## src/rtl/servo_sequencer.sv

```systemverilog
// Round-robin sequencer for four servo duty targets with slew-limited duty output and a period watchdog.
// Build option: define SERVO_SLEW_EN to limit each visit's duty change to STEP; otherwise LOAD jumps to target.
module servo_sequencer #(
    parameter int DUTY_MIN    = 100000,
    parameter int DUTY_MAX    = 200000,
    parameter int DUTY_CENTER = 150000,
    parameter int STEP        = 1000,
    parameter int TIMEOUT     = 2100000
) (
    input  logic        clk,
    input  logic        reset,
    input  logic        Enable,
    input  logic        TargetWrite,
    input  logic [1:0]  TargetNum,
    input  logic [20:0] TargetDuty,
    input  logic        FaultClear,
    input  logic        ActivePeriodFinished,
    output logic [1:0]  ServoNum,
    output logic [20:0] ActiveServoDuty,
    output logic        Busy,
    output logic        Fault
);

    localparam logic [20:0] DUTY_MIN_C    = 21'(DUTY_MIN);
    localparam logic [20:0] DUTY_MAX_C    = 21'(DUTY_MAX);
    localparam logic [20:0] DUTY_CENTER_C = 21'(DUTY_CENTER);
    localparam logic [20:0] STEP_C        = 21'(STEP);
    localparam logic [21:0] WD_LAST_C     = 22'(TIMEOUT - 1);
`ifdef SERVO_SLEW_EN
    localparam logic        SLEW_ON_C     = 1'b1;
`else
    localparam logic        SLEW_ON_C     = 1'b0;
`endif

    typedef enum logic [1:0] {
        ST_IDLE = 2'd0,
        ST_LOAD = 2'd1,
        ST_WAIT = 2'd2
    } state_t;

    state_t       state_r;
    state_t       state_nxt_s;
    logic [20:0]  target_r  [4];
    logic [20:0]  current_r [4];
    logic [1:0]   servo_r;
    logic [20:0]  duty_r;
    logic         busy_r;
    logic         fault_r;
    logic [21:0]  wd_r;
    logic [20:0]  load_duty_s;
    logic         advance_s;
    logic         timeout_s;

    function automatic logic [20:0] clamp_duty(input logic [20:0] duty);
        logic [20:0] res;
        if (duty < DUTY_MIN_C) begin
            res = DUTY_MIN_C;
        end else if (duty > DUTY_MAX_C) begin
            res = DUTY_MAX_C;
        end else begin
            res = duty;
        end
        return res;
    endfunction

    // Moves cur toward tgt by at most STEP and never overshoots the target.
    function automatic logic [20:0] slew_duty(input logic [20:0] cur, input logic [20:0] tgt);
        logic [20:0] res;
        if (tgt > cur) begin
            if ((tgt - cur) > STEP_C) begin
                res = cur + STEP_C;
            end else begin
                res = tgt;
            end
        end else if (tgt < cur) begin
            if ((cur - tgt) > STEP_C) begin
                res = cur - STEP_C;
            end else begin
                res = tgt;
            end
        end else begin
            res = cur;
        end
        return res;
    endfunction

    // New duty for the selected servo, applied when LOAD completes.
    always_comb begin
        load_duty_s = target_r[servo_r];
        if (SLEW_ON_C) begin
            load_duty_s = slew_duty(current_r[servo_r], target_r[servo_r]);
        end else begin
            load_duty_s = target_r[servo_r];
        end
    end

    // Next-state logic; a finish pulse takes priority over a simultaneous watchdog expiry.
    always_comb begin
        state_nxt_s = state_r;
        advance_s   = 1'b0;
        timeout_s   = 1'b0;
        unique case (state_r)
            ST_IDLE: begin
                if (Enable) begin
                    state_nxt_s = ST_LOAD;
                end else begin
                    state_nxt_s = ST_IDLE;
                end
            end
            ST_LOAD: begin
                state_nxt_s = ST_WAIT;
            end
            ST_WAIT: begin
                if (ActivePeriodFinished) begin
                    advance_s = 1'b1;
                end else if (wd_r == WD_LAST_C) begin
                    advance_s = 1'b1;
                    timeout_s = 1'b1;
                end else begin
                    advance_s = 1'b0;
                end
                if (advance_s) begin
                    state_nxt_s = Enable ? ST_LOAD : ST_IDLE;
                end else begin
                    state_nxt_s = ST_WAIT;
                end
            end
            default: begin
                state_nxt_s = ST_IDLE;
            end
        endcase
    end

    // State register.
    always_ff @(posedge clk) begin
        if (reset) begin
            state_r <= ST_IDLE;
        end else begin
            state_r <= state_nxt_s;
        end
    end

    // Target and current duty storage; a write racing a LOAD of the same servo lands after it.
    always_ff @(posedge clk) begin
        if (reset) begin
            for (int i = 0; i < 4; i++) begin
                target_r[i]  <= DUTY_CENTER_C;
                current_r[i] <= DUTY_CENTER_C;
            end
        end else begin
            if (TargetWrite) begin
                target_r[TargetNum] <= clamp_duty(TargetDuty);
            end
            if (state_r == ST_LOAD) begin
                current_r[servo_r] <= load_duty_s;
            end
        end
    end

    // Registered outputs and the watchdog counter.
    always_ff @(posedge clk) begin
        if (reset) begin
            servo_r <= 2'd0;
            duty_r  <= DUTY_CENTER_C;
            busy_r  <= 1'b0;
            fault_r <= 1'b0;
            wd_r    <= 22'd0;
        end else begin
            busy_r <= (state_nxt_s != ST_IDLE);
            if (state_r == ST_LOAD) begin
                duty_r <= load_duty_s;
                wd_r   <= 22'd0;
            end else if (state_r == ST_WAIT) begin
                wd_r   <= wd_r + 22'd1;
            end
            if (advance_s) begin
                servo_r <= servo_r + 2'd1;
            end
            if (timeout_s) begin
                fault_r <= 1'b1;
            end else if (FaultClear) begin
                fault_r <= 1'b0;
            end
        end
    end

    assign ServoNum        = servo_r;
    assign ActiveServoDuty = duty_r;
    assign Busy            = busy_r;
    assign Fault           = fault_r;

endmodule

```

## config.mk

```make
export PLATFORM = ihp-sg13g2
export DESIGN_NAME = servo_sequencer
export DESIGN_NICKNAME = d
export VERILOG_FILES = /design/src/rtl/servo_sequencer.sv
export SDC_FILE = /design/constraint.sdc
export NUM_CORES = 1
export LEC_CHECK = 0
export ABC_AREA = 0
export BUFFER_PORTS_ARGS = -buffer_cell sg13g2_buf_2
export CAP_MARGIN = 20
export CELL_PAD_IN_SITES_DETAIL_PLACEMENT = 1
export CELL_PAD_IN_SITES_GLOBAL_PLACEMENT = 2
export CORE_ASPECT_RATIO = 0.6
export CORE_UTILIZATION = 41
export DETAILED_ROUTE_END_ITERATION = 7
export GPL_ROUTABILITY_DRIVEN = 1
export GPL_TIMING_DRIVEN = 0
export PLACE_DENSITY_LB_ADDON = 0.1
export SLEW_MARGIN = 15
export SYNTH_ARGS = -nofsm -noshare
export SYNTH_HDL_FRONTEND = slang
export SYNTH_SLANG_ARGS = --single-unit
export TNS_END_PERCENT = 10
```

## constraint.sdc

```tcl
create_clock -name clk -period 1.64 [get_ports clk]
set_input_delay 0.246 -clock clk [delete_from_list [all_inputs] [get_ports clk]]
set_output_delay 0.246 -clock clk [all_outputs]
set_load 0.1 [all_outputs]
```

==> results of run 1 <==
[registers in the layout, indices dropped and copies added, names as in the netlist]
name and cells:
ActiveServoDuty 18, Busy 1, Fault 1, ServoNum 2, state_r 2, target_r 72
wd_r 22
[logic make-up after synthesis]
logic type	share of synthesized area, %
xor gates and xnor gates	2.26
and+or+nand+nor	18.4
AOI/OAI and AO/OA	11.9
buffers and inverters	6.78
other	0.133
DFF	53.1
muxes	7.46
[power groups by stage]
| stage | clock network, mW | registers [mW] | logic, mW |
|---|---|---|---|
| 5_1_grt | 4.29 | 3.87 | 0.432 |
| 4_1_cts | 4.12 | 3.87 | 0.388 |
| 3_3_place_gp | 0 | 3.89 | 0.352 |
| 6_report | 4.09 | 3.87 | 0.394 |
| 2_1_floorplan | 0 | 3.91 | 0.222 |
| 3_5_place_dp | 0 | 3.90 | 0.385 |
[critical path: stages (launching register included)]
cell and delay [ns]:
dfrbpq_1 0.18, buf_1 0.12, buf_2 0.16, buf_1 0.42
mux4_1 0.42, inv_1 0.06, a22oi_1 0.06
[routing by layer]
metal	vias to the layer above	GRT usage (%)	share of wire [%]
Metal5	-	0	0.14
Metal1	2607	-	-
Metal2	2353	21.6	49
Metal4	2	0	0.90
Metal3	52	16.9	50
[cell usage after synthesis (3+ instances only)]
library cell,n
nand2b_1,10
mux4_1,18
or3_1,3
buf_2,14
o21ai_1,53
dfrbpq_1,118
xnor2_1,11
nor4_1,6
and3_1,5
nand4_1,6
a22oi_1,27
a21o_1,8
nor2_1,47
mux2_1,7
nor2b_1,15
nand2_1,66
nand3_1,10
a21oi_1,19
buf_4,5
and4_1,5
nand3b_1,16
and2_1,15
buf_1,30
nor4_2,3
nor3_1,6
a221oi_1,17
xor2_1,6
buf_8,3
or2_1,7
inv_1,46
[per-stage QoR]
| step | utilization [%] | area (um^2) | hold WS, ns |
|---|---|---|---|
| after floorplan | - | 11800 | 0.262 |
| after global placement | 46.6 | 12200 | 0.273 |
| after detailed placement | 47.5 | 12400 | 0.278 |
| after CTS | 53.4 | 14000 | 0.0473 |
| after global routing | 53.5 | 14000 | 0.0573 |
| final | 53.5 | 14000 | 0.0568 |
[cell type report]
cell class,instances,area share [%]
Clock buffer,49,10.8
Inverter,46,1.79
Timing Repair Buffer,80,4.79
Buffer,52,3.49
Multi-Input combinational cell,389,31.2
Tie cell,121,6.28
Sequential cell,118,41.3
Clock inverter,10,0.389
[path summary, 6_finish.rpt]
path | start | cells after the start | endpoint
setup / recovery | ServoNum[0] | 6 | ActiveServoDuty[4]
hold / removal | Enable | 3 | state_r[0]
setup reg to reg | ServoNum[0] | 6 | ActiveServoDuty[4]
hold reg to reg | target_r[3][16] | 2 | target_r[3][16]
==> flow_summary.json, run 1 <==
{
  "cp_max_fo": 8,
  "final-seq-area_um2": 5780,
  "p_int_mw": 6.88,
  "dieArea_um2": 39600,
  "seq_area_frac_synth_pct": 53.1,
  "switchingPower_mw": 1.46,
  "synth-seq-cells": 118,
  "rsz0062_at_grt": "no",
  "vias": 5014,
  "io_pins": 54,
  "synth-main-ff-cell": "dfrbpq_1",
  "dp_cells": 806,
  "grt_pass1_wl_um": 41900,
  "p_clk_share_pct": 48.9,
  "p_comb_share_pct": 4.7,
  "rows": 33,
  "cp_data_required_time_ns": 1.88,
  "drc_errors": 0,
  "cts_setup_buffers": 0,
  "grt_usage_pct": 9.49,
  "vias_per_cell": 5.80,
  "start_kind": "register",
  "p_leak_nw": 768,
  "yosys-top-cells-area": "dfrbpq_1 53%, mux4_1 6.3%, o21ai_1 4.4%, nand2_1 4.4%, nor2_1 3.1%",
  "grt_max_degree": 17,
  "cts_buffers": 49,
  "finalWorstPathRequiredPeriod_ns": 1.53,
  "crit_arrival_ns": 1.77,
  "antenna_found_initial": 0,
  "max_cap_violations": 0,
  "clockBufferDepth": 3,
  "power_frac_seq_pct": 46.3,
  "max_clock_freq_mhz": 652,
  "switching_share_pct": 17.5,
  "start_util_pct": 41.6,
  "drt_iter0_drc": 229,
  "finalClockSkew_ns": 0.0115,
  "vdd_ir_drop_max_mv": 14.8,
  "dpl.hpwl_um": 21400,
  "gp_congestion": 0.471,
  "setup_viol_count_final": 0,
  "syn-cell-area_um2": 10900,
  "fanout_violations": 1,
  "outcome": "finished, violations left",
  "finalPower_mw": 8.35,
  "synthDistinctLibCells": 35,
  "period_share_pct": 93.5,
  "drive_gt1_share_pct": 14.5,
  "worstSetupEndpointType": "register",
  "yosysWarnings": 1,
  "finalHoldViolations": 0,
  "path_class": "reg2reg",
  "first_global_vias": 5563,
  "min_path_type": "in2reg",
  "dp_slack_ns": -0.242,
  "nets": 886,
  "die_w_um": 245,
  "n_antenna_cell": 0,
  "wirelength_um": 27500,
  "clk_pin_slew_ns": 0.02,
  "ant_nets": 0,
  "insertion_delay_ns": 0.37,
  "fillers": 1704,
  "setup_ws_ns": 0.107,
  "clock-sinks": 118,
  "layoutNonFillerInstCount": 865,
  "cts_resized": 0,
  "multi_input_area_um2": 4360,
  "io_buffers": 47,
  "routed-wl-metal3_um": 13700,
  "wl_per_cell_um": 31.8,
  "violations": "max-fanout violations",
  "max_slew_margin_pct": 80.3,
  "chipHeight_um": 161,
  "core_um2": 26200,
  "yosys.area.top_type": "dfrbpq_1",
  "pwr_density_cell_nw_per_um2": 597,
  "rrSetupSlack_ns": 0.11,
  "root_buffer": "buf_8",
  "tritoncts": "done",
  "n_tap_cell": 0,
  "worst-slew-pin-transition_ns": 0.494,
  "syn_inst": 607,
  "finalSetupTns_ns": 0,
  "wl_metal2_um": 13500,
  "drv_slew": 0,
  "area.growth.synth_to_final_pct": 28.4,
  "mostFrequentLayoutCells": "118 x dfrbpq_1, 118 x tiehi, 66 x nand2_1",
  "syn_area_per_cell_um2": 18.0,
  "firstDrtPassIters": 4,
  "htreeDepth": 5,
  "hold_buffers": 0,
  "synth_top_area_share_pct": 53.1,
  "grt_overflow_total": 0,
  "metal4WireLength_um": 246
}
Power figures use the tool's default switching activity.
==> run 2, diff against run 1 <==
--- a/config.mk
+++ b/config.mk
@@ -9,9 +9,9 @@
 export BUFFER_PORTS_ARGS = -buffer_cell sg13g2_buf_2
 export CAP_MARGIN = 20
 export CELL_PAD_IN_SITES_DETAIL_PLACEMENT = 1
-export CELL_PAD_IN_SITES_GLOBAL_PLACEMENT = 2
+export CELL_PAD_IN_SITES_GLOBAL_PLACEMENT = 1
 export CORE_ASPECT_RATIO = 0.6
-export CORE_UTILIZATION = 41
+export CORE_UTILIZATION = 48
 export DETAILED_ROUTE_END_ITERATION = 7
 export GPL_ROUTABILITY_DRIVEN = 1
 export GPL_TIMING_DRIVEN = 0
==> run 2 against run 1 <==
Compared with the run above:
- the flow still finishes with violations (max-fanout violations)
- via count rose by 3.0%
- final area stayed put
- sequential power is essentially flat
- register-to-register slack improved by 0.10 ns
- largest power group unchanged
- clock-buffer cell count is the same
- global-route usage up 1.5 points
- routed wire length up 2.5%
==> flow_summary.json, run 2 (synthesized netlist as in run 1, its figures left out) <==
{
  "critPathSlowestCell": "buf_1",
  "dieArea_um2": 34800,
  "wl_per_cell_um": 32.5,
  "rows": 30,
  "final-seq-area_um2": 5780,
  "wirelength_um": 28200,
  "core_um2": 22000,
  "finalClockSkew_ns": 0.00632,
  "finalSetupTns_ns": 0,
  "chipHeight_um": 152,
  "drv_slew": 0,
  "period_share_pct": 91.9,
  "cpPeakStageDelay_ns": 0.21,
  "start_kind": "primary input",
  "setup_ws_ns": 0.133,
  "finalPower_mw": 8.33,
  "worstSetupEndpointType": "register",
  "n_tap_cell": 0,
  "fin_hold_ws_ns": 0.0548,
  "insertion_delay_ns": 0.37,
  "mostFrequentLayoutCells": "118 x dfrbpq_1, 118 x tiehi, 66 x nand2_1",
  "gp_congestion": 0.476,
  "fanout_violations": 1,
  "worst-slew-pin-transition_ns": 0.449,
  "start_util_pct": 49.6,
  "clockBufferDepth": 3,
  "dp_slack_ns": -0.266,
  "setup_viol_count_final": 0,
  "rsz0062_at_grt": "no",
  "max_slew_margin_pct": 82.1,
  "ant_nets": 0,
  "multi_input_area_um2": 4360,
  "regMostFlops": "target_r",
  "io_pins": 54,
  "pwr_density_cell_nw_per_um2": 596,
  "drt_iter0_drc": 329,
  "drive_gt1_share_pct": 14.5,
  "first_global_vias": 5609,
  "cts_buffers": 49,
  "finalHoldViolations": 0,
  "vdd_ir_drop_max_mv": 5.91,
  "vias": 5162,
  "area.growth.synth_to_final_pct": 28.4,
  "cp_max_fo": 8,
  "grt_pass1_wl_um": 43200,
  "min_path_type": "in2reg",
  "finalWorstPathRequiredPeriod_ns": 1.51,
  "n_antenna_cell": 0,
  "max_clock_freq_mhz": 663,
  "vias_per_cell": 5.97,
  "root_buffer": "buf_8",
  "grt_overflow_total": 0,
  "nets": 886,
  "outcome": "finished, violations left",
  "dpl.hpwl_um": 21800,
  "path_class": "in2reg",
  "cp_data_required_time_ns": 1.87,
  "fillers": 1411,
  "largest_register_ffs": 72,
  "violations": "max-fanout violations",
  "htreeDepth": 5,
  "clk_pin_slew_ns": 0.02,
  "max_cap_violations": 0,
  "grt_max_degree": 17,
  "grt_usage_pct": 11.0,
  "io_buffers": 47,
  "antenna_found_initial": 0,
  "firstDrtPassIters": 4,
  "cp_cell_sequence": "buf_2, nor4_1, and2_1, a21o_1, buf_4, buf_1, a21o_1, buf_4, buf_8, buf_1, o21ai_1",
  "tritoncts": "done",
  "drc_errors": 0,
  "critical_path.top_delay_family": "buffers and inverters",
  "die_w_um": 230,
  "crit_arrival_ns": 1.74,
  "p_leak_nw": 498,
  "clock-sinks": 118,
  "critPathBufInv": 6
}
-- run 2: cell type report --
class / instances / share of cell area (%)
Clock inverter: 10 / 0.389
Timing Repair Buffer: 80 / 4.79
Clock buffer: 49 / 10.8
Multi-Input combinational cell: 389 / 31.2
Inverter: 46 / 1.79
Tie cell: 121 / 6.28
Buffer: 52 / 3.49
Sequential cell: 118 / 41.3
-- run 2: worst reg2reg max path, delay by kind of cell (launching register included) --
| family | cells | stage delay, ns |
|---|---|---|
| flops | 1 | 0.24 |
| simple gates | 3 | 0.79 |
| compound gates | 2 | 0.28 |
-- run 2: what timing repair did --
action,4_1_cts,5_1_grt
gates resized for setup,0,2
setup endpoints to repair,0,2
hold endpoints to repair,0,0
setup buffers,0,0
hold buffers,0,0
-- run 2: path summary, 6_finish.rpt --
kind         slack (ns)              end       startpoint  depth (start not counted)
max reg2reg        0.21         wd_r[21]          wd_r[3]                          5
min                0.05       state_r[0]           Enable                          3
max                0.13  target_r[1][13]   TargetDuty[14]                         11
min reg2reg        0.29  target_r[2][13]  target_r[2][13]                          2
-- run 2: metrics by stage --
step                      util [%]  area (um^2)  std cells
after detailed placement      56.5        12400        806
after floorplan                  -        11800        726
after global routing          63.6        14000        865
final                         63.6        14000        865
after CTS                     63.6        14000        865
after global placement        55.4        12200        773
-- run 2: per-layer routing --
metal | track usage, % | vias to the layer above | wire [um]
Metal4 | 0.197 | 4 | 977
Metal5 | 0.0202 | - | 56
Metal2 | 25.3 | 2451 | 13500
Metal3 | 19.0 | 114 | 13600
Metal1 | - | 2593 | -
-- run 2: power breakdown --
part / total (mW) / switching [mW] / internal (mW)
clock network: 4.06 / 1.16 / 2.90
registers: 3.87 / 0.0227 / 3.85
logic: 0.397 / 0.264 / 0.133
==> run 3, diff against run 2 <==
==> constraint.sdc (replaced) <==
create_clock -name clk -period 1.5 [get_ports clk]
set_input_delay 0.225 -clock clk [delete_from_list [all_inputs] [get_ports clk]]
set_output_delay 0.225 -clock clk [all_outputs]
set_load 0.1 [all_outputs]
==> run 3 against run 2 <==
Compared with the run above:
- the run still ends with max-fanout violations unresolved
- highest routed layer unchanged
- largest power group unchanged
- power up 9.4%
- clock-buffer cell count unchanged
- clock skew is essentially flat
==> flow_summary.json, run 3 (synthesized netlist as in run 1, its figures left out) <==
{
  "outcome": "finished, violations left",
  "violations": "max-fanout violations",
  "p_leak_nw": 496,
  "tritoncts": "done",
  "grt_max_degree": 17,
  "cp_max_fo": 8,
  "p_clk_share_pct": 48.8,
  "wirelength_um": 28200,
  "use_metal2_pct": 25.3,
  "htreeDepth": 5,
  "gr-usage-metal4_pct": 0.197,
  "max_slew_margin_pct": 82.2,
  "path_class": "in2reg",
  "vias_per_cell": 6.00,
  "regMostFlops": "target_r",
  "dpl_cell_area_um2": 12400,
  "pwr_density_cell_nw_per_um2": 650,
  "io_pins": 54,
  "start_util_pct": 49.6,
  "firstDrtPassIters": 4,
  "finalHoldViolations": 0,
  "worstSetupEndpointType": "register",
  "fanout_violations": 1,
  "rsz0062_at_grt": "no",
  "cp_cell_sequence": "buf_2, nor4_1, and2_1, a21o_1, buf_4, buf_1, a21o_1, buf_4, buf_8, buf_2, o21ai_1",
  "multi_input_area_um2": 4370,
  "first_global_vias": 5608,
  "min_path_type": "in2reg",
  "root_buffer": "buf_8",
  "period_share_pct": 96.6,
  "clockBufferDepth": 3,
  "n_tap_cell": 0,
  "fin_area_um2": 14000,
  "gp_congestion": 0.476,
  "finish.utilization_pct": 63.8,
  "drv_slew": 0,
  "insertion_delay_ns": 0.37,
  "n_antenna_cell": 0,
  "cp-startpoint": "TargetDuty[14]",
  "switching_share_pct": 17.4,
  "p_comb_share_pct": 4.8,
  "grt_usage_pct": 11.0,
  "chipHeight_um": 152,
  "clk_pin_slew_ns": 0.02,
  "p_int_mw": 7.53,
  "fillers": 1411,
  "cp_data_required_time_ns": 1.73,
  "final-seq-area_um2": 5780,
  "grt_pass1_wl_um": 43200,
  "start_kind": "primary input",
  "globalRoutemetal3Util_pct": 19.0,
  "hold_buffers": 0,
  "core_um2": 22000,
  "min_from": "Enable",
  "ant_nets": 0,
  "drc_errors": 0,
  "nets": 887,
  "largest_register_ffs": 72,
  "io_buffers": 47,
  "vias": 5196,
  "grt_overflow_total": 0,
  "finalClockSkew_ns": 0.00606,
  "grt-busiest-layer": "Metal2",
  "vdd_ir_drop_max_mv": 6.46,
  "setup_viol_count_final": 0,
  "dieArea_um2": 34800,
  "wl_per_cell_um": 32.6,
  "finalPower_mw": 9.12,
  "rows": 30,
  "crit_arrival_ns": 1.68,
  "max_cap_violations": 0,
  "rr_startpoint": "ServoNum[0]",
  "mostFrequentLayoutCells": "118 x dfrbpq_1, 118 x tiehi, 66 x nand2_1, 66 x buf_2, 58 x buf_1",
  "switchingPower_mw": 1.59,
  "dpl.hpwl_um": 21800,
  "critPathSlowestCell": "nor4_1",
  "drt_iter0_drc": 376,
  "die_w_um": 230,
  "area.growth.synth_to_final_pct": 28.7,
  "max_clock_freq_mhz": 690,
  "clock-sinks": 118,
  "antenna_found_initial": 0,
  "finalWorstPathRequiredPeriod_ns": 1.45,
  "cpPeakStageDelay_ns": 0.21,
  "cts_buffers": 49,
  "power_frac_seq_pct": 46.4,
  "drive_gt1_share_pct": 15.0,
  "worst-slew-pin-transition_ns": 0.446
}
## run 3: worst max-delay path, delay by kind of cell
| kind | cells | cell delay [ns] |
|---|---|---|
| AO/OA/AOI/OAI | 3 | 0.36 |
| buffers and inverters | 6 | 0.77 |
| AND/OR/NAND/NOR | 2 | 0.35 |
## run 3: repair_timing
item	in CTS	in global routing
resized for setup	2	4
pin swaps	0	1
setup buffers	0	2
endpoints found under the setup margin	6	20
## run 3: cell type report
cell class,instances,area share (%)
inverter,46,1.79
buffer,51,3.43
timing repair buffer,82,4.97
sequential,118,41.2
multi-input combinational,389,31.2
tie,121,6.26
clock buffer,49,10.7
clock inverter,10,0.388
## run 3: per-layer routing
| metal | wire (um) | up-vias |
|---|---|---|
| Metal5 | 58 | - |
| Metal4 | 792 | 6 |
| Metal3 | 13500 | 132 |
| Metal2 | 13800 | 2459 |
| Metal1 | - | 2599 |
## run 3: worst paths after layout
check                                     endpoint  slack, ns  cells after the start
worst max-delay path                target_r[3][1]       0.05                     11
worst min-delay path                    state_r[0]       0.04                      3
worst max register to register  ActiveServoDuty[0]       0.13                      6
worst min register to register     target_r[3][12]       0.29                      2
## run 3: power groups by stage
stage / logic [mW] / clock network [mW] / registers, mW
detailed placement: 0.417 / 0 / 4.26
floorplan: 0.242 / 0 / 4.28
finish: 0.436 / 4.45 / 4.23
CTS: 0.421 / 4.46 / 4.23
global route: 0.473 / 4.64 / 4.24
global placement: 0.378 / 0 / 4.26
## run 3: through the flow
| stage | hold slack [ns] | setup slack (ns) | TNS (ns) | instances |
|---|---|---|---|---|
| 5_1_grt | 0.0251 | 0.00100 | 0 | 866 |
| 3_5_place_dp | 0.283 | -0.385 | -10.95 | 806 |
| 6_report | 0.0358 | 0.0509 | 0 | 866 |
| 4_1_cts | 0.0285 | 0.0221 | 0 | 865 |
| 2_1_floorplan | 0.262 | 0.151 | 0 | 726 |
| 3_3_place_gp | 0.273 | 0.0332 | 0 | 773 |
